The PDK used here is ASAP7 with modified .lib files: the timing, capacitance and power values were changed, while the .lef, .gds and wire RC files are unchanged. All results below are for the modified .lib, and differ from what the original PDK gives.

File: config.mk
export PLATFORM = asap7
export DESIGN_NAME = adc_capture_ctrl
export DESIGN_NICKNAME = d
export VERILOG_FILES = /design/src/rtl/adc_capture_pkg.sv /design/src/rtl/adc_capture_ctrl_sync2.sv /design/src/rtl/adc_capture_ctrl.sv
export SDC_FILE = /design/constraint.sdc
export NUM_CORES = 1
export LEC_CHECK = 0
export BC_NLDM_LIB_FILES = /design/modified/asap7sc7p5t_AO_RVT_FF_nldm_211120.lib /design/modified/asap7sc7p5t_INVBUF_RVT_FF_nldm_220122.lib /design/modified/asap7sc7p5t_OA_RVT_FF_nldm_211120.lib /design/modified/asap7sc7p5t_SIMPLE_RVT_FF_nldm_211120.lib /design/modified/asap7sc7p5t_SEQ_RVT_FF_nldm_220123.lib
export BUFFER_PORTS_ARGS = -buffer_cell BUFx2_ASAP7_75t_R
export CELL_PAD_IN_SITES_DETAIL_PLACEMENT = 0
export CELL_PAD_IN_SITES_GLOBAL_PLACEMENT = 2
export CORE_UTILIZATION = 39
export CORNER = BC
export CTS_CLUSTER_SIZE = 20
export DETAILED_ROUTE_END_ITERATION = 8
export PLACE_DENSITY = 0.91
export SYNTH_ARGS = -nofsm -noshare
export SYNTH_HDL_FRONTEND = slang
export SYNTH_SLANG_ARGS = --single-unit
File: constraint.sdc
# times in ps, capacitances in fF
create_clock -name ad_clk -period 970 [get_ports ad_clk]
set_clock_uncertainty 20 [all_clocks]
set_input_delay 97 -clock ad_clk [delete_from_list [all_inputs] [get_ports ad_clk]]
set_output_delay 97 -clock ad_clk [all_outputs]
set_load 1 [all_outputs]
File: src/rtl/adc_capture_pkg.sv
// Shared types and helpers for the ADC capture write sequencer.
// State encoding, default frame marker and sample bit-reverse.
package adc_capture_pkg;

  typedef enum logic [2:0] {
    S_IDLE,
    S_ARM,
    S_TRIG,
    S_HDR,
    S_CAPT,
    S_DRAIN
  } state_e;

  localparam logic [7:0] HDR_DEF = 8'h0A;

  // Board wiring puts ad[0] on the byte MSB.
  function automatic logic [7:0] bitrev8(input logic [7:0] b);
    logic [7:0] r;
    for (int i = 0; i < 8; i++) begin
      r[i] = b[7-i];
    end
    return r;
  endfunction

endpackage

File: src/rtl/adc_capture_ctrl_sync2.sv
// Two-flop synchronizer for the read-domain FIFO empty flag.
// Both flops reset to 0 (FIFO treated as not empty).
module sync2 (
  input  logic clk_i,
  input  logic rst_ni,
  input  logic d_i,
  output logic q_o
);

  logic s1_q;
  logic s2_q;

  always_ff @(posedge clk_i) begin
    if (!rst_ni) begin
      s1_q <= 1'b0;
      s2_q <= 1'b0;
    end else begin
      s1_q <= d_i;
      s2_q <= s1_q;
    end
  end

  assign q_o = s2_q;

endmodule

File: src/rtl/adc_capture_ctrl.sv
// Framed burst writer: header byte + SAMPLES bytes into the ADC FIFO.
// Define ADC_TRIG_EN to gate each frame on a rising trigger level.
module adc_capture_ctrl
  import adc_capture_pkg::*;
#(
  parameter int unsigned SAMPLES = 256,
  parameter logic [7:0]  HEADER  = HDR_DEF,
  parameter int unsigned CNT_W   = 16
) (
  input  logic        ad_clk,
  input  logic        RST_n,
  input  logic        start,
  input  logic        continuous,
  input  logic [11:0] ad,
  input  logic [7:0]  trig_level,
  input  logic        fifo_full,
  input  logic        fifo_empty,
  output logic        fifo_wrreq,
  output logic [7:0]  fifo_data,
  output logic        busy,
  output logic        done,
  output logic        overflow
);

  localparam logic [CNT_W-1:0] LAST =
    CNT_W'(SAMPLES - 1);

  state_e           state_q, state_d;
  logic [CNT_W-1:0] cnt_q, cnt_d;
  logic [7:0]       smp_q;
  logic [7:0]       cur_b;
  logic             empty_s;
  logic             wr_d;
  logic [7:0]       data_d;
  logic             busy_d;
  logic             done_d;
  logic             ovf_d;

  assign cur_b = bitrev8(ad[7:0]);

  sync2 u_sync2 (
    .clk_i  (ad_clk),
    .rst_ni (RST_n),
    .d_i    (fifo_empty),
    .q_o    (empty_s)
  );

`ifdef ADC_TRIG_EN
  logic trig_hit;
  logic unused_ok;
  assign trig_hit  = (smp_q < trig_level) &&
                     (cur_b >= trig_level);
  assign unused_ok = ^ad[11:8];
`else
  logic unused_ok;
  assign unused_ok = ^{ad[11:8], trig_level};
`endif

  always_comb begin
    state_d = state_q;
    cnt_d   = cnt_q;
    unique case (state_q)
      S_IDLE: begin
        if (start) state_d = S_ARM;
      end
      S_ARM: begin
        if (empty_s) begin
`ifdef ADC_TRIG_EN
          state_d = S_TRIG;
`else
          state_d = S_HDR;
`endif
        end
      end
`ifdef ADC_TRIG_EN
      S_TRIG: begin
        if (trig_hit) state_d = S_HDR;
      end
`endif
      S_HDR: begin
        state_d = S_CAPT;
        cnt_d   = '0;
      end
      S_CAPT: begin
        if (cnt_q == LAST) begin
          state_d = S_DRAIN;
        end else begin
          cnt_d = cnt_q + CNT_W'(1);
        end
      end
      S_DRAIN: begin
        if (empty_s) begin
          state_d = continuous ? S_ARM : S_IDLE;
        end
      end
      default: state_d = S_IDLE;
    endcase
  end

  // Outputs are registered from the state being entered,
  // so the strobe lines up with the HDR/CAPT cycles.
  always_comb begin
    wr_d   = 1'b0;
    data_d = fifo_data;
    done_d = 1'b0;
    ovf_d  = overflow;
    if (state_q == S_IDLE && start) ovf_d = 1'b0;
    if (state_d == S_HDR) begin
      data_d = HEADER;
    end else if (state_d == S_CAPT) begin
      data_d = smp_q;
    end
    if (state_d == S_HDR || state_d == S_CAPT) begin
      if (fifo_full) ovf_d = 1'b1;
      else           wr_d  = 1'b1;
    end
    if (state_q == S_DRAIN && empty_s) done_d = 1'b1;
    busy_d = (state_d != S_IDLE) || done_d;
  end

  always_ff @(posedge ad_clk) begin
    if (!RST_n) begin
      state_q    <= S_IDLE;
      cnt_q      <= '0;
      smp_q      <= '0;
      fifo_wrreq <= 1'b0;
      fifo_data  <= '0;
      busy       <= 1'b0;
      done       <= 1'b0;
      overflow   <= 1'b0;
    end else begin
      state_q    <= state_d;
      cnt_q      <= cnt_d;
      smp_q      <= cur_b;
      fifo_wrreq <= wr_d;
      fifo_data  <= data_d;
      busy       <= busy_d;
      done       <= done_d;
      overflow   <= ovf_d;
    end
  end

endmodule
File: asap7_excerpts/config.mk
# Some lines of asap7/config.mk
# A value set with ?= is a default, which the design's own settings replace.
export DONT_USE_CELLS          = *x1p*_ASAP7* *xp*_ASAP7*
export DONT_USE_CELLS          += SDF* ICG*
export IO_PLACER_H             ?= M4
export IO_PLACER_V             ?= M5
export MIN_ROUTING_LAYER       ?= M2
export MIN_CLK_ROUTING_LAYER   ?= M4
export MAX_ROUTING_LAYER       ?= M7
File: asap7_excerpts/tech.lef
# Some lines of asap7/lef/asap7_tech_1x_201209.lef
LAYER M1
  TYPE ROUTING ;
  DIRECTION VERTICAL ;
  PITCH 0.036 ;
  WIDTH 0.018 ;
END M1
LAYER M2
  TYPE ROUTING ;
  DIRECTION HORIZONTAL ;
  WIDTH 0.018 ;
  PITCH 0.045 0.036 ;
END M2
LAYER M3
  TYPE ROUTING ;
  DIRECTION VERTICAL ;
  PITCH 0.036 ;
  WIDTH 0.018 ;
END M3
LAYER M4
  TYPE ROUTING ;
  DIRECTION HORIZONTAL ;
  PITCH 0.048 ;
  WIDTH 0.024 ;
END M4
LAYER M5
  TYPE ROUTING ;
  DIRECTION VERTICAL ;
  PITCH 0.048 ;
  WIDTH 0.024 ;
END M5
LAYER M6
  TYPE ROUTING ;
  DIRECTION HORIZONTAL ;
  PITCH 0.064 ;
  WIDTH 0.032 ;
END M6
LAYER M7
  TYPE ROUTING ;
  DIRECTION VERTICAL ;
  PITCH 0.064 ;
  WIDTH 0.032 ;
  TYPE ROUTING ;
  DIRECTION VERTICAL ;
END M7
# Some lines of asap7/lef/asap7sc7p5t_28_R_1x_220121a.lef
SITE asap7sc7p5t
  CLASS CORE ;
  SIZE 0.054 BY 0.270 ;
END asap7sc7p5t
File: asap7_excerpts/setRC.tcl
# Some lines of asap7/setRC.tcl
# Resistance in kohm and capacitance in fF, per um of wire. Final timing uses extracted values instead.
set_layer_rc -layer M2 -resistance 4.62311E-02 -capacitance 1.84542E-01
set_layer_rc -layer M3 -resistance 3.63251E-02 -capacitance 1.53955E-01
set_layer_rc -layer M4 -resistance 2.03083E-02 -capacitance 1.89434E-01
set_layer_rc -layer M5 -resistance 1.93005E-02 -capacitance 1.71593E-01
set_layer_rc -layer M6 -resistance 1.18619E-02 -capacitance 1.76146E-01
set_layer_rc -layer M7 -resistance 1.25311E-02 -capacitance 1.47030E-01
set_wire_rc -signal -resistance 3.23151E-02 -capacitance 1.73323E-01
set_wire_rc -clock -resistance 5.13971E-02 -capacitance 1.44549E-01
File: asap7_excerpts/modified/cells.lib
/* Modified .lib (not the original ASAP7 values) */
/* An excerpt, not the whole library; the values are the modified ones that the flow read. It holds,
   for a selection of cell families, the type with the most instances after synthesis (run 1). Some
   cells of the worst setup path after synthesis (run 1) are included. Some of that path's arcs have
   their delay table, with only the index points near the path's slews and loads. Where several
   tables fit an arc's edges, the slowest sets its delay; tables that set no delay on this path are
   left out. The other tables are samples, cut to their first index points. Units and nominal
   conditions, the same in each file, are given once. Other cells, attributes and tables are
   omitted. */
/* /design/modified/asap7sc7p5t_AO_RVT_FF_nldm_211120.lib (modified) */
library (asap7sc7p5t_AO_RVT_FF_nldm_211120) {
  delay_model : table_lookup;
  capacitive_load_unit (1,ff);
  leakage_power_unit : "1pW";
  time_unit : "1ps";
  voltage_unit : "1V";
  input_threshold_pct_fall : 50;
  input_threshold_pct_rise : 50;
  nom_voltage : 0.77;
  output_threshold_pct_fall : 50;
  output_threshold_pct_rise : 50;
  slew_lower_threshold_pct_fall : 10;
  slew_lower_threshold_pct_rise : 10;
  slew_upper_threshold_pct_fall : 90;
  slew_upper_threshold_pct_rise : 90;
  lu_table_template (delay_template_7x7_x1) {
    variable_1 : input_net_transition;
    variable_2 : total_output_net_capacitance;
  }
  cell (AO21x1_ASAP7_75t_R) {
    area : 0.08748;
    leakage_power () {
      value : 30.3456;
    }
    pin (Y) {
      direction : output;
      function : "(A1 * A2) + (B)";
      max_capacitance : 46.08;
    }
    pin (A1) {
      direction : input;
      capacitance : 0.613808;
      rise_capacitance : 0.613808;
      fall_capacitance : 0.605481;
    }
    pin (A2) {
      direction : input;
      capacitance : 0.627831;
      rise_capacitance : 0.627831;
      fall_capacitance : 0.627661;
    }
    pin (B) {
      direction : input;
      capacitance : 0.628118;
      rise_capacitance : 0.62055;
      fall_capacitance : 0.628118;
    }
  }
  cell (AO21x2_ASAP7_75t_R) {
    area : 0.10206;
    pin (Y) {
      direction : output;
      function : "(A1 * A2) + (B)";
      max_capacitance : 92.16;
      timing () {
        related_pin : "B";
        timing_sense : positive_unate;
        timing_type : combinational;
        when : "(!A1 * A2)";
        cell_fall (delay_template_7x7_x1) {
          index_1 ("10, 20");
          index_2 ("2.88, 5.76, 11.52");
          values ( \
            "34.6582, 41.2182, 52.7368", \
            "38.2074, 44.7529, 56.1865" \
          );
        }
      }
    }
    pin (A1) {
      direction : input;
      capacitance : 0.613439;
      rise_capacitance : 0.613439;
      fall_capacitance : 0.606778;
    }
    pin (A2) {
      direction : input;
      capacitance : 0.629202;
      rise_capacitance : 0.629127;
      fall_capacitance : 0.629202;
    }
    pin (B) {
      direction : input;
      capacitance : 0.629453;
      rise_capacitance : 0.62233;
      fall_capacitance : 0.629453;
    }
  }
}
/* /design/modified/asap7sc7p5t_INVBUF_RVT_FF_nldm_220122.lib (modified) */
library (asap7sc7p5t_INVBUF_RVT_FF_nldm_211120) {
  lu_table_template (delay_template_7x7_x1) {
    variable_1 : input_net_transition;
    variable_2 : total_output_net_capacitance;
  }
  cell (BUFx2_ASAP7_75t_R) {
    area : 0.0729;
    leakage_power () {
      value : 62.6246;
    }
    pin (Y) {
      direction : output;
      function : "A";
      max_capacitance : 92.16;
      timing () {
        related_pin : "A";
        timing_sense : positive_unate;
        timing_type : combinational;
        cell_rise (delay_template_7x7_x1) {
          index_1 ("5, 10");
          index_2 ("1.44, 2.88, 5.76");
          values ( \
            "18.7362, 22.1129, 28.1005", \
            "20.9875, 24.3556, 30.3468" \
          );
        }
      }
    }
    pin (A) {
      direction : input;
      capacitance : 0.646287;
      rise_capacitance : 0.646287;
      fall_capacitance : 0.645911;
    }
  }
  cell (INVx1_ASAP7_75t_R) {
    area : 0.04374;
    leakage_power () {
      value : 15.6558;
    }
    pin (Y) {
      direction : output;
      function : "!A";
      max_capacitance : 46.08;
      timing () {
        related_pin : "A";
        timing_sense : negative_unate;
        timing_type : combinational;
        cell_rise (delay_template_7x7_x1) {
          index_1 ("5, 10");
          index_2 ("0.72, 1.44");
          values ( \
            "9.42095, 13.0031", \
            "12.1019, 16.0535" \
          );
        }
      }
    }
    pin (A) {
      direction : input;
      capacitance : 0.629019;
      rise_capacitance : 0.628984;
      fall_capacitance : 0.629019;
    }
  }
}
/* /design/modified/asap7sc7p5t_OA_RVT_FF_nldm_211120.lib (modified) */
library (asap7sc7p5t_OA_RVT_FF_nldm_211120) {
  lu_table_template (delay_template_7x7_x1) {
    variable_1 : input_net_transition;
    variable_2 : total_output_net_capacitance;
  }
  cell (OA21x2_ASAP7_75t_R) {
    area : 0.10206;
    leakage_power () {
      value : 59.1965;
    }
    pin (Y) {
      direction : output;
      function : "(A1 * B) + (A2 * B)";
      max_capacitance : 92.16;
      timing () {
        related_pin : "A1";
        timing_sense : positive_unate;
        timing_type : combinational;
        cell_rise (delay_template_7x7_x1) {
          index_1 ("5, 10");
          index_2 ("1.44, 2.88, 5.76");
          values ( \
            "22.8811, 26.5833, 32.9247", \
            "25.0192, 28.7222, 35.0587" \
          );
        }
      }
    }
    pin (A1) {
      direction : input;
      capacitance : 0.674009;
      rise_capacitance : 0.665031;
      fall_capacitance : 0.674009;
    }
    pin (A2) {
      direction : input;
      capacitance : 0.706854;
      rise_capacitance : 0.706854;
      fall_capacitance : 0.706779;
    }
    pin (B) {
      direction : input;
      capacitance : 0.69359;
      rise_capacitance : 0.69359;
      fall_capacitance : 0.685885;
    }
  }
}
/* /design/modified/asap7sc7p5t_SIMPLE_RVT_FF_nldm_211120.lib (modified) */
library (asap7sc7p5t_SIMPLE_RVT_FF_nldm_250407) {
  lu_table_template (delay_template_7x7) {
    variable_1 : input_net_transition;
    variable_2 : total_output_net_capacitance;
  }
  power_lut_template (power_template_7x7) {
    variable_1 : input_transition_time;
    variable_2 : total_output_net_capacitance;
  }
  cell (AND2x2_ASAP7_75t_R) {
    area : 0.08748;
    cell_leakage_power : 60.3171;
    leakage_power () {
      value : 60.3171;
    }
    pin (Y) {
      direction : output;
      function : "(A * B)";
      max_capacitance : 92.16;
      internal_power () {
        related_pin : "B";
        rise_power (power_template_7x7) {
          index_1 ("5, 10, 20");
          index_2 ("1.44, 2.88, 5.76");
          values ( \
            "0.594798, 0.614661, 0.633779", \
            "0.585804, 0.603166, 0.624218", \
            "0.574486, 0.585224, 0.607774" \
          );
        }
      }
    }
    pin (A) {
      direction : input;
      capacitance : 0.469387;
      rise_capacitance : 0.469387;
      fall_capacitance : 0.460016;
    }
    pin (B) {
      direction : input;
      capacitance : 0.478919;
      rise_capacitance : 0.478195;
      fall_capacitance : 0.478919;
    }
  }
  cell (AND2x4_ASAP7_75t_R) {
    area : 0.1458;
    pin (Y) {
      direction : output;
      function : "(A * B)";
      max_capacitance : 184.32;
      timing () {
        related_pin : "B";
        timing_sense : positive_unate;
        timing_type : combinational;
        cell_rise (delay_template_7x7) {
          index_1 ("5, 10");
          index_2 ("2.88, 5.76");
          values ( \
            "15.0326, 17.7034", \
            "16.5917, 19.2583" \
          );
        }
      }
    }
    pin (A) {
      direction : input;
      capacitance : 0.936481;
      rise_capacitance : 0.936481;
      fall_capacitance : 0.917714;
    }
    pin (B) {
      direction : input;
      capacitance : 0.902459;
      rise_capacitance : 0.900857;
      fall_capacitance : 0.902459;
    }
  }
  cell (NAND2x1_ASAP7_75t_R) {
    area : 0.08748;
    cell_leakage_power : 53.3066;
    leakage_power () {
      value : 53.3066;
    }
    pin (Y) {
      direction : output;
      function : "(!A) + (!B)";
      max_capacitance : 46.08;
      timing () {
        related_pin : "A";
        timing_sense : negative_unate;
        timing_type : combinational;
        cell_rise (delay_template_7x7) {
          index_1 ("5, 10");
          index_2 ("0.72, 1.44, 2.88");
          values ( \
            "12.7181, 16.0018, 22.3849", \
            "15.4061, 18.7094, 25.136" \
          );
        }
      }
    }
    pin (A) {
      direction : input;
      capacitance : 1.28399;
      rise_capacitance : 1.28399;
      fall_capacitance : 1.24392;
    }
    pin (B) {
      direction : input;
      capacitance : 1.28585;
      rise_capacitance : 1.28394;
      fall_capacitance : 1.28585;
    }
  }
  cell (NOR2x1_ASAP7_75t_R) {
    area : 0.08748;
    cell_leakage_power : 33.9459;
    leakage_power () {
      value : 33.9459;
    }
    pin (Y) {
      direction : output;
      function : "(!A * !B)";
      max_capacitance : 46.08;
      timing () {
        related_pin : "A";
        timing_sense : negative_unate;
        timing_type : combinational;
        cell_rise (delay_template_7x7) {
          index_1 ("5, 10");
          index_2 ("0.72, 1.44");
          values ( \
            "10.1594, 12.9879", \
            "11.9842, 14.903" \
          );
        }
      }
    }
    pin (A) {
      direction : input;
      capacitance : 0.893341;
      rise_capacitance : 0.863255;
      fall_capacitance : 0.893341;
    }
    pin (B) {
      direction : input;
      capacitance : 0.905436;
      rise_capacitance : 0.905436;
      fall_capacitance : 0.903829;
    }
  }
  cell (OR3x1_ASAP7_75t_R) {
    area : 0.08748;
    cell_leakage_power : 50.9647;
    leakage_power () {
      value : 50.9647;
    }
    pin (Y) {
      direction : output;
      function : "(A) + (B) + (C)";
      max_capacitance : 46.08;
      timing () {
        related_pin : "B";
        timing_sense : positive_unate;
        timing_type : combinational;
        cell_fall (delay_template_7x7) {
          index_1 ("20, 40, 80");
          index_2 ("0.72, 1.44, 2.88");
          values ( \
            "39.5556, 44.0537, 51.5552", \
            "45.738, 50.384, 58.1312", \
            "55.3467, 60.2202, 68.1322" \
          );
        }
      }
      internal_power () {
        related_pin : "C";
        rise_power (power_template_7x7) {
          index_1 ("5, 10");
          index_2 ("0.72, 1.44, 2.88");
          values ( \
            "0.579386, 0.598347, 0.613909", \
            "0.564963, 0.58004, 0.597897" \
          );
        }
      }
    }
    pin (A) {
      direction : input;
      capacitance : 0.699454;
      rise_capacitance : 0.699454;
      fall_capacitance : 0.69814;
    }
    pin (B) {
      direction : input;
      capacitance : 0.65611;
      rise_capacitance : 0.643562;
      fall_capacitance : 0.65611;
    }
    pin (C) {
      direction : input;
      capacitance : 0.691507;
      rise_capacitance : 0.677484;
      fall_capacitance : 0.691507;
    }
  }
  cell (XOR2x2_ASAP7_75t_R) {
    area : 0.16038;
    cell_leakage_power : 97.7864;
    leakage_power () {
      value : 97.7864;
    }
    pin (Y) {
      direction : output;
      function : "(A * !B) + (!A * B)";
      max_capacitance : 92.16;
      timing () {
        related_pin : "B";
        timing_sense : non_unate;
        timing_type : combinational;
        cell_rise (delay_template_7x7) {
          index_1 ("20, 40");
          index_2 ("1.44, 2.88, 5.76");
          values ( \
            "32.8887, 35.9318, 41.1186", \
            "38.0261, 41.0556, 46.2357" \
          );
        }
      }
    }
    pin (A) {
      direction : input;
      capacitance : 1.06553;
      rise_capacitance : 0.983029;
      fall_capacitance : 1.06553;
    }
    pin (B) {
      direction : input;
      capacitance : 1.15746;
      rise_capacitance : 1.15746;
      fall_capacitance : 1.15046;
    }
  }
}
/* /design/modified/asap7sc7p5t_SEQ_RVT_FF_nldm_220123.lib (modified) */
library (asap7sc7p5t_SEQ_RVT_FF_nldm_220123) {
  lu_table_template (delay_template_7x7) {
    variable_1 : input_net_transition;
    variable_2 : total_output_net_capacitance;
  }
  power_lut_template (passive_power_template_7x1) {
    variable_1 : input_transition_time;
  }
  cell (DFFHQNx1_ASAP7_75t_R) {
    area : 0.2916;
    leakage_power () {
      value : 58.7722;
    }
    pin (QN) {
      direction : output;
      function : "IQN";
      max_capacitance : 46.08;
      timing () {
        related_pin : "CLK";
        timing_sense : non_unate;
        timing_type : rising_edge;
        cell_fall (delay_template_7x7) {
          index_1 ("5, 10");
          index_2 ("2.88, 5.76");
          values ( \
            "47.8003, 57.9893", \
            "49.5592, 59.7471" \
          );
        }
      }
    }
    pin (CLK) {
      direction : input;
      capacitance : 0.443708;
      rise_capacitance : 0.439832;
      fall_capacitance : 0.443708;
      internal_power () {
        when : "(!D * !QN)";
        fall_power (passive_power_template_7x1) {
          index_1 ("5, 10, 20");
          values ( \
            "0.905123, 0.897817, 0.891314" \
          );
        }
      }
    }
    pin (D) {
      direction : input;
      capacitance : 0.528147;
      rise_capacitance : 0.528147;
      fall_capacitance : 0.526368;
    }
    ff (IQN,IQNN) {
      clocked_on : "CLK";
      next_state : "!D";
    }
  }
}
The following results are with the modified .lib, not the original.
# [Use of the excerpt's cells after synthesis (run 1)]
[synth_cell_usage] cell_type="DFFHQNx1" n=41 area_um2=11.956
[synth_cell_usage] cell_type="INVx1" n=22 area_um2=0.962
[synth_cell_usage] cell_type="AND2x2" n=19 area_um2=1.662
[synth_cell_usage] cell_type="OR3x1" n=14 area_um2=1.225
[synth_cell_usage] cell_type="OA21x2" n=7 area_um2=0.714
[synth_cell_usage] cell_type="AO21x1" n=7 area_um2=0.612
[synth_cell_usage] cell_type="NAND2x1" n=7 area_um2=0.612
[synth_cell_usage] cell_type="BUFx2" n=6 area_um2=0.437
[synth_cell_usage] cell_type="NOR2x1" n=4 area_um2=0.350
[synth_cell_usage] cell_type="XOR2x2" n=3 area_um2=0.481
[synth_cell_usage] cell_type="AND2x4" n=1 area_um2=0.146
[synth_cell_usage] cell_type="AO21x2" n=1 area_um2=0.102
[synth_cell_usage] cell_type="types not in the excerpt (17)" n=54 area_um2=6.153
[synth_cell_usage] cell_type="all cells" n=186 area_um2=25.413

# [Worst setup path after synthesis (run 1), arc by arc]
# No wires, ideal clock.
[synth_launch] path_type="register -> register" launch_clock_arrival_ps=0.0
[synth_arcs] cell_type="DFFHQNx1" pins="CLK to QN" edge_in_out="rise to fall" in_slew_ps=0.0 fanout=4 output_load_fF=3.75 arc_delay_ps=49.1
[synth_arcs] cell_type="OR5x2" pins="D to Y" edge_in_out="fall to fall" in_slew_ps=33.1 fanout=6 output_load_fF=4.97 arc_delay_ps=88.9
[synth_arcs] cell_type="OR4x1" pins="C to Y" edge_in_out="fall to fall" in_slew_ps=41.5 fanout=1 output_load_fF=0.63 arc_delay_ps=53.6
[synth_arcs] cell_type="AO21x2" pins="B to Y" edge_in_out="fall to fall" in_slew_ps=17.6 fanout=4 output_load_fF=3.11 arc_delay_ps=37.9
[synth_arcs] cell_type="OR3x1" pins="B to Y" edge_in_out="fall to fall" in_slew_ps=20.3 fanout=2 output_load_fF=1.65 arc_delay_ps=45.2
[synth_arcs] cell_type="XOR2x2" pins="B to Y" edge_in_out="fall to rise" in_slew_ps=23.5 fanout=1 output_load_fF=0.90 arc_delay_ps=32.7
[synth_arcs] cell_type="AND2x4" pins="B to Y" edge_in_out="rise to rise" in_slew_ps=8.8 fanout=1 output_load_fF=0.53 arc_delay_ps=14.0
[synth_path_end] arrival_ps=321.4 required_time_ps=932.8 path_slack_ps=611.4

The following results are with the modified .lib, not the original.
==> impl_metrics.csv, run 1 <==
group,metric,value,unit
finish,final_util,46.0,%
sta,rsz0062_at_grt,"no",
global_routing,grt_pass1_wl,630,um
finish,syn_to_final_growth,14.1,%
clocking,postCtsHoldBufs,0,
finish,nets,236,
die,initial_core_util,40.3,%
worst_hold_path,whs_endpoint,"u_sync2.q_o$_SDFF_PN0_",
clocking,cts_buffers,5,
sta,fmax,2.18,GHz
drt,wl_m4,23,um
clocking,cts_root_buffer,"BUFx2",
drt,drt_iter0_markers,22,
clocking,cts-htree-levels,2,
synth,ys_warn_count,1,
sta,slew_violations,0,
drt,drc_errors,0,
sta,maxSlewHeadroom,51.5,%
clocking,post-cts-setup-buffer-count,0,
die,core,63.0,um2
synth,synth_nets,212,
drt,wl,372,um
synth,syn_avg_cell_area,0.137,um2
sta,period_needed,460,ps
worst_setup_path,worstSetupPathType,"flip-flop to flip-flop",
drt,wl_per_cell,1.38,um
placement,post_dp_cell_area,28.2,um2
worst_setup_path,worstPathRequired,1007,ps
placement,hpwlAfterDp,262,um
drt,route.m3.wl,159,um
synth,synth_cell_types,29,
synth,async_reset_ff_share,0,%
synth,synth_top_cell_by_area,"DFFHQNx1",
global_routing,grt_pass1_vias,1509,
drt,dr.pass1.iters,2,
worst_setup_path,rr_endpoint,"fifo_data[3]$_SDFFE_PN0P_",
die,die_area,101,um2
sta,whs,23.8,ps
global_routing,grt_overflow,0,
drt,ant_nets,0,
finish,layout.cells.most_common,"DFFHQNx1",
finish,diodes,0,
worst_setup_path,endpoint_kind,"flip-flop",
sta,hold_viol,0,
clocking,clk_latency,59,ps
synth,syn_inst,186,
sta,tightest_slew,155,ps
global_routing,grt_usage,4.92,%
power,power.density,4330,mW/mm2
worst_setup_path,r2r_start,"cnt_q[0]$_SDFFE_PN0P_",
die,row_count,29,
placement,gp_congestion,0.502,
drt,wl_m2,171,um
synth,synthFlopType,"DFFHQNx1",
synth,ys_ff_latch,41,
clocking,cts.repair.resized,0,
drt,vias,1511,
die,die_x,10.1,um
clocking,cts_buffer_depth,2,
power,p_total,0.000126,W
drt,vias_per_cell,5.62,
sta,finalSetupViolCount,0,
finish,drive_above_1_share,38.4,%
global_routing,grt_max_degree,22,
die,chipHeight,10.1,um
synth,yosysSeqAreaShare,47.0,%
finish,final_cell_mix,"41 x DFFHQNx1, 30 x BUFx2, 23 x INVx1",
synth,netlist_area,25.4,um2
worst_setup_path,rr_worst_depth,6,
worst_setup_path,start_kind,"flip-flop",
clocking,cts_tree,"built",
run_status,status,"finished clean",
worst_setup_path,ff2ff_setup_slack,510,ps
worst_setup_path,critPathArrivalTime,497,ps
worst_hold_path,hold_depth,1,
clocking,clk_pin_slew,37,ps
sta,tns,0,ps
finish,design_area,29.0,um2
worst_setup_path,critical_path_peak_fanout,17,
synth,ys_top_cells_by_area,"DFFHQNx1 47%, AND2x2 6.5%, AND3x1 6.2%, OR3x1 4.8%, AOI211x1 4.1%",
placement,portBuffers,25,
power,p_leak,9.95,nW
die,ios,38,
worst_hold_path,min_from,"u_sync2.s1_q$_SDFF_PN0_",
job,maxCapViolCount,0,
synth,synth_top_area_share,47.0,%
clocking,cts_sinks,41,
power,vdd_drop_max,0.000940,V
worst_hold_path,hold_path.class,"flip-flop to flip-flop",
sta,fin_crit_sh,47.4,%
## cells in the mapped netlist, types with 3 or more instances
cell type  instances
AOI211x1           6
XOR2x2             3
AO21x1             7
DFFHQNx1          41
INVx1             22
OR3x1             14
BUFx2              6
NAND2x1            7
OAI21x1            4
OA21x2             7
OR2x2              4
AND2x2            19
NOR2x1             4
OA211x2            5
AND3x1            18
## sequential cells by signal, indices dropped and copies added (netlist names)
| register | cells |
|---|---|
| cnt_q | 16 |
| fifo_data | 8 |
| smp_q | 8 |
| state_q | 3 |
| busy | 1 |
| done | 1 |
| fifo_wrreq | 1 |
| overflow | 1 |
| u_sync2.q_o | 1 |
| u_sync2.s1_q | 1 |
## per-layer routing
metal  part of all wire, %  global-route usage [%]
M3                      43                    8.51
M7                       0                       0
M5                     4.8                    2.37
M4                     6.2                    2.27
M2                      46                    11.2
M6                       0                       0
## how the worst max path moves through the flow
stage | start | end | slack (ps) | cells after the start
after floorplan | cnt_q[3]$_SDFFE_PN0P_ | cnt_q[15]$_SDFFE_PN0P_ | 611 | 6
after global placement | cnt_q[0]$_SDFFE_PN0P_ | fifo_data[1]$_SDFFE_PN0P_ | 511 | 6
after detailed placement | cnt_q[0]$_SDFFE_PN0P_ | fifo_data[3]$_SDFFE_PN0P_ | 511 | 6
after CTS | cnt_q[0]$_SDFFE_PN0P_ | fifo_data[3]$_SDFFE_PN0P_ | 514 | 6
after global routing | cnt_q[0]$_SDFFE_PN0P_ | fifo_data[3]$_SDFFE_PN0P_ | 496 | 6
final | cnt_q[0]$_SDFFE_PN0P_ | fifo_data[3]$_SDFFE_PN0P_ | 510 | 6
## where the power goes
| group | switching [W] | total [W] | internal, W | leakage, nW |
|---|---|---|---|---|
| Combinational | 0.00000282 | 0.00000700 | 0.00000418 | 6.92 |
| Clock | 0.0000200 | 0.0000377 | 0.0000176 | 0.423 |
| Sequential | 0.000000701 | 0.0000808 | 0.0000801 | 2.61 |
## cell type report
type	instances	area, um2
Fill cell	327	34.0
Sequential cell	41	12.0
Multi-Input combinational cell	115	11.8
Timing Repair Buffer	25	1.82
Tap cell	58	1.69
Inverter	22	0.962
Clock buffer	6	0.685
Clock inverter	2	0.117
## through the flow
stage          setup WS (ps)  cells
3_5_place_dp             511    261
5_1_grt                  496    269
4_1_cts                  514    269
2_1_floorplan            611    186
3_3_place_gp             511    261
6_report                 510    269
## kinds of logic (layout without fill, tap and decap cells)
kind of cell    Yosys count  in the layout  share of synthesized area [%]
simple gates             80             80                           29.5
compound gates           32             32                           14.9
xor+xnor                  3              3                           1.89
flops                    41             41                           47.0
buf+inv                  30             55                           6.66
## critical path, cell delays in order (launching register included)
cell and delay [ps]:
DFFHQNx1 65, OR5x2 89, NOR2x2 24, AO21x1 85, NAND2x2 69, OR3x1 59, OA211x2 40
Note: power is estimated with default switching activity, not from simulation.
==> run 2: changes to the inputs <==
CORE_UTILIZATION = 36   (was 39)
PLACE_DENSITY = 0.85   (was 0.91)
clock period = 450 ps   (was 970 ps; I/O delays follow)
The following results are with the modified .lib, not the original.
==> run 2 against run 1 <==
Net effect: global-route usage fell by 0.12 points; critical path depth stayed put; maximum frequency rose by 21%; cell count grew 7.8%; power increased by 140%; combinational power rose to 2.7 times the previous value; largest cell class unchanged.
==> impl_metrics.csv, run 2 (synthesis results as in run 1) <==
group,metric,value,unit
drt,ant_nets,0,
drt,dr.pass1.iters,2,
finish,drive_above_1_share,43.9,%
drt,vias,1597,
die,ios,38,
finish,final-instance-count-excl-fill,290,
clocking,clk_latency,61,ps
worst_setup_path,r2r_start,"cnt_q[0]$_SDFFE_PN0P_",
placement,gp_congestion,0.516,
finish,n_fill_cell,356,
drt,wl_per_cell,1.38,um
sta,fin_crit_sh,84.4,%
finish,syn_to_final_growth,21.1,%
die,core,67.8,um2
run_status,status,"finished clean",
global_routing,grt_usage,4.80,%
placement,hpwlAfterDp,275,um
die,initial_core_util,37.5,%
worst_hold_path,whs_endpoint,"done$_SDFF_PN0_",
drt,wl,400,um
sta,period_needed,380,ps
drt,drc_errors,0,
clocking,clk_pin_slew,41,ps
clocking,postCtsHoldBufs,18,
worst_setup_path,cp_slowest_cell,"OR5x2",
finish,diodes,0,
sta,tightest_slew,86.2,ps
job,maxCapViolCount,0,
sta,slew_violations,0,
finish,largest_reg_flops,16,
clocking,cts_tree,"built",
worst_hold_path,hold_depth,2,
finish,layout.cells.most_common,"BUFx2",
clocking,cts_root_buffer,"BUFx2",
placement,portBuffers,25,
sta,fmax,2.63,GHz
finish,largest_registers,"cnt_q x16, fifo_data x8, smp_q x8",
global_routing,grt_pass1_vias,1588,
sta,rsz0062_at_grt,"no",
worst_setup_path,critPathArrivalTime,418,ps
worst_setup_path,start_kind,"flip-flop",
worst_setup_path,worstPathRequired,488,ps
clocking,cts_sinks,41,
worst_setup_path,endpoint_kind,"flip-flop",
die,die_area,108,um2
sta,maxSlewHeadroom,73.1,%
worst_hold_path,hold_path.class,"input port to flip-flop",
global_routing,grt_overflow,0,
worst_setup_path,worstSetupPathType,"flip-flop to flip-flop",
worst_setup_path,slowest_delay,90,ps
sta,hold_viol,0,
finish,design_area,30.8,um2
placement,post_dp_cell_area,28.3,um2
power,p_leak,10.9,nW
finish,final_cell_mix,"48 x BUFx2, 41 x DFFHQNx1, 22 x INVx1",
worst_setup_path,rr_worst_depth,6,
global_routing,grt_max_degree,22,
clocking,cts_buffer_depth,2,
clocking,cts-htree-levels,2,
sta,finalSetupViolCount,0,
drt,vias_per_cell,5.51,
worst_setup_path,critical_path_peak_fanout,13,
clocking,post-cts-setup-buffer-count,0,
worst_setup_path,ff2ff_setup_slack,70,ps
global_routing,grt_pass1_wl,665,um
drt,drt_iter0_markers,33,
worst_setup_path,rr_endpoint,"fifo_data[3]$_SDFFE_PN0P_",
finish,seqCellArea,12.0,um2
power,vdd_drop_max,0.00210,V
finish,nets,255,
worst_hold_path,min_from,"RST_n",
sta,tns,0,ps
worst_setup_path,path_cells,"OR5x2, NOR2x2, AO21x1, NAND2x2, OR3x1, OA211x2",
finish,multiInputGateArea,11.8,um2
die,chipHeight,10.4,um
finish,largest_register,"cnt_q",
placement,placed_cells,264,
die,die_x,10.4,um
clocking,cts_buffers,5,
die,row_count,30,
clocking,cts.repair.resized,0,
power,power.density,9750,mW/mm2
## run 2: changes by cell type in the layout (fill, tap and decap cells not counted)
cell	before	now
BUFx2	30	48
BUFx16f	1	2
BUFx3	0	1
BUFx4f	0	1
INVx1	23	22
INVx3	1	0
## run 2: report_power, final
part | total [W] | internal (W) | switching [W]
clock | 0.000107 | 0.0000618 | 0.0000453
sequential | 0.000174 | 0.000173 | 0.00000153
combinational | 0.0000187 | 0.0000116 | 0.00000708
## run 2: worst max-delay path by stage
stage / start / end / slack (ps)
6_report: cnt_q[0]$_SDFFE_PN0P_ / fifo_data[3]$_SDFFE_PN0P_ / 70
5_1_grt: cnt_q[0]$_SDFFE_PN0P_ / fifo_data[3]$_SDFFE_PN0P_ / 59
4_1_cts: cnt_q[0]$_SDFFE_PN0P_ / cnt_q[3]$_SDFFE_PN0P_ / 72
3_5_place_dp: cnt_q[0]$_SDFFE_PN0P_ / cnt_q[3]$_SDFFE_PN0P_ / 69
3_3_place_gp: cnt_q[0]$_SDFFE_PN0P_ / cnt_q[3]$_SDFFE_PN0P_ / 69
2_1_floorplan: cnt_q[3]$_SDFFE_PN0P_ / cnt_q[15]$_SDFFE_PN0P_ / 91
## run 2: final cells by class
type / count / area share, %
clock buffer: 8 / 3.65
inverter: 22 / 3.13
multi-input combinational: 115 / 38.2
sequential: 41 / 38.8
tap: 60 / 5.68
timing repair buffer: 44 / 10.5
## run 2: critical path, delay by kind of cell, from the launching register on
| family | cells | cell delay (ps) |
|---|---|---|
| simple gates | 4 | 210 |
| flops | 1 | 65 |
| compound gates | 2 | 79 |
## run 2: stage by stage
stage,setup slack (ps),utilization (%),hold WS (ps),total power [W]
2_1_floorplan,91.4,-,20.2,0.000192
3_3_place_gp,69.3,41.8,24.0,0.000196
3_5_place_dp,68.8,41.8,24.3,0.000196
4_1_cts,72.1,45.4,3.36,0.000302
5_1_grt,58.8,45.4,1.12,0.000306
6_report,70.0,45.4,3.94,0.000300
## run 2: routing by layer
layer | track usage (%) | up-vias | wire, um
M4 | 1.70 | 20 | 22
M1 | - | 704 | -
M7 | 0 | - | 0
M3 | 9.23 | 49 | 183
M6 | 0 | 0 | 0
M5 | 2.65 | 0 | 21
M2 | 10.0 | 824 | 173
==> run 3: changes to the inputs <==
clock period = 370 ps   (was 450 ps; I/O delays follow)
The following results are with the modified .lib, not the original.
==> run 3 against run 2 <==
Net effect: non-clock buffer count increased by 12; cell area increased by 2.3%; critical endpoint is now cnt_q[9]$_SDFFE_PN0P_; cell count increased by 4.1%; highest routed layer unchanged; routed wire length increased by 2.3%; sequential power increased by 22%.
==> impl_metrics.csv, run 3 (synthesis results as in run 1) <==
group,metric,value,unit
drt,wl_m4,28,um
worst_setup_path,slowest_delay,84,ps
die,core,67.8,um2
finish,drive_above_1_share,46.3,%
worst_setup_path,path_cells,"OR5x2, NOR2x2, AO21x1, NAND2x2, BUFx3, OA211x2, NOR2x2",
drt,vias_per_cell,5.63,
finish,nets,267,
drt,wl_per_cell,1.35,um
clocking,clk_pin_slew,39,ps
power,internal_power,0.000271,W
clocking,cts_buffer_depth,2,
clocking,clk_latency,60,ps
die,initial_core_util,37.5,%
worst_setup_path,cpLargestDelayFamily,"simple AND/OR/NAND/NOR gates",
global_routing,grt_usage,5.05,%
worst_setup_path,critPathArrivalTime,383,ps
sta,maxSlewHeadroom,78.1,%
global_routing,grt_max_degree,22,
placement,portBuffers,25,
power,power_frac_comb,7.0,%
sta,tightest_slew,70.1,ps
power,p_total,0.000335,W
die,die_x,10.4,um
drt,ant_nets,0,
sta,tns,0,ps
run_status,status,"finished clean",
sta,fmax,2.81,GHz
finish,seqCellArea,12.0,um2
finish,largest_reg_flops,16,
finish,multiInputGateArea,11.8,um2
die,ios,38,
clocking,cts_root_buffer,"BUFx2",
sta,period_needed,356,ps
worst_setup_path,r2r_start,"cnt_q[0]$_SDFFE_PN0P_",
sta,finalSetupViolCount,0,
worst_setup_path,crit_start,"cnt_q[0]$_SDFFE_PN0P_",
power,power.share.sequential,63.3,%
global_routing,grt_pass1_wl,715,um
sta,whs,5.40,ps
worst_setup_path,endpoint_kind,"flip-flop",
job,maxCapViolCount,0,
drt,dr.pass1.iters,3,
finish,largest_registers,"cnt_q x16, fifo_data x8, smp_q x8",
worst_setup_path,cp_slowest_cell,"OR5x2",
sta,postLayoutSetupSlackWorst,13.6,ps
drt,wl_m2,172,um
placement,gp_congestion,0.491,
power,power.share.clock,29.8,%
worst_setup_path,start_kind,"flip-flop",
power,vdd_drop_max,0.00202,V
drt,wl,409,um
drt,route.m3.wl,189,um
sta,hold_viol,0,
clocking,cts-htree-levels,2,
power,power.density,10600,mW/mm2
worst_setup_path,crit_buf_inv,1,
drt,drc_errors,0,
placement,hpwlAfterDp,295,um
finish,syn_to_final_growth,23.9,%
die,row_count,30,
worst_setup_path,worstPathRequired,396,ps
finish,design_area,31.5,um2
global_routing,grt_pass1_vias,1664,
clocking,cts_tree,"built",
drt,vias,1699,
placement,post_dp_cell_area,29.1,um2
drt,drt_iter0_markers,31,
clocking,cts_buffers,5,
die,chipHeight,10.4,um
finish,largest_register,"cnt_q",
power,swShare,19.1,%
power,switchingPower,0.0000640,W
finish,diodes,0,
placement,pre_cts_ws,9.24,ps
die,die_area,108,um2
sta,rsz0062_at_grt,"no",
global_routing,grt_overflow,0,
finish,final_cell_mix,"50 x BUFx2, 41 x DFFHQNx1, 23 x INVx1",
finish,n_fill_cell,359,
worst_hold_path,hold_path.class,"input port to flip-flop",
finish,layout.cells.most_common,"BUFx2",
sta,fin_crit_sh,96.3,%
worst_setup_path,worstSetupPathType,"flip-flop to flip-flop",
power,p_leak,11.7,nW
worst_hold_path,min_from,"ad[4]",
worst_setup_path,critical_path_peak_fanout,8,
worst_setup_path,crit_path_frequent_cell,"NOR2x2",
sta,slew_violations,0,
clocking,cts.repair.resized,0,
clocking,cts_sinks,41,
==> run 3: stage by stage <==
stage               cells  utilization (%)
floorplan             186                -
global placement      273             43.0
detailed placement    273             43.0
CTS                   301             46.3
global route          302             46.4
finish                302             46.4
==> run 3: worst register-to-register path, stage by stage (launching register included) <==
cell	delay [ps]
DFFHQNx1	52
OR5x2	84
NOR2x2	18
AO21x1	43
NAND2x2	32
BUFx3	41
OA211x2	43
NOR2x2	11
==> run 3: timing repair <==
item / 4_1_cts / 5_1_grt
hold endpoints to repair: 11 / 0
setup endpoints to repair: 0 / 3
hold buffers: 20 / 0
setup buffers: 0 / 1
==> run 3: power groups by stage <==
stage	registers, W	logic, W	clock network, W
after floorplan	0.000219	0.0000141	0
after global placement	0.000220	0.0000188	0
after detailed placement	0.000220	0.0000187	0
after CTS	0.000212	0.0000235	0.000101
after global routing	0.000212	0.0000246	0.000106
final	0.000212	0.0000234	0.0000997
==> run 3: path summary, 6_finish.rpt <==
kind	to	slack [ps]	cells past startpoint
max	cnt_q[9]$_SDFFE_PN0P_	14	7
min	smp_q[3]$_SDFF_PN0_	5	4
max reg2reg	cnt_q[9]$_SDFFE_PN0P_	14	7
min reg2reg	u_sync2.q_o$_SDFF_PN0_	25	1
==> run 3: layout make-up <==
| type | count | share of cell area (%) |
|---|---|---|
| clock buffer | 6 | 2.18 |
| tap | 60 | 5.56 |
| clock inverter | 2 | 0.371 |
| multi-input combinational | 115 | 37.4 |
| inverter | 22 | 3.06 |
| timing repair buffer | 56 | 13.5 |
| sequential | 41 | 38.0 |
==> run 3: metal layers <==
layer | vias up | share of wire [%] | global-route usage [%]
M5 | 0 | 4.6 | 2.42
M2 | 885 | 42 | 11.1
M3 | 66 | 46 | 9.55
M4 | 20 | 6.8 | 1.70
M7 | - | 0 | 0
M1 | 728 | - | -
M6 | 0 | 0 | 0
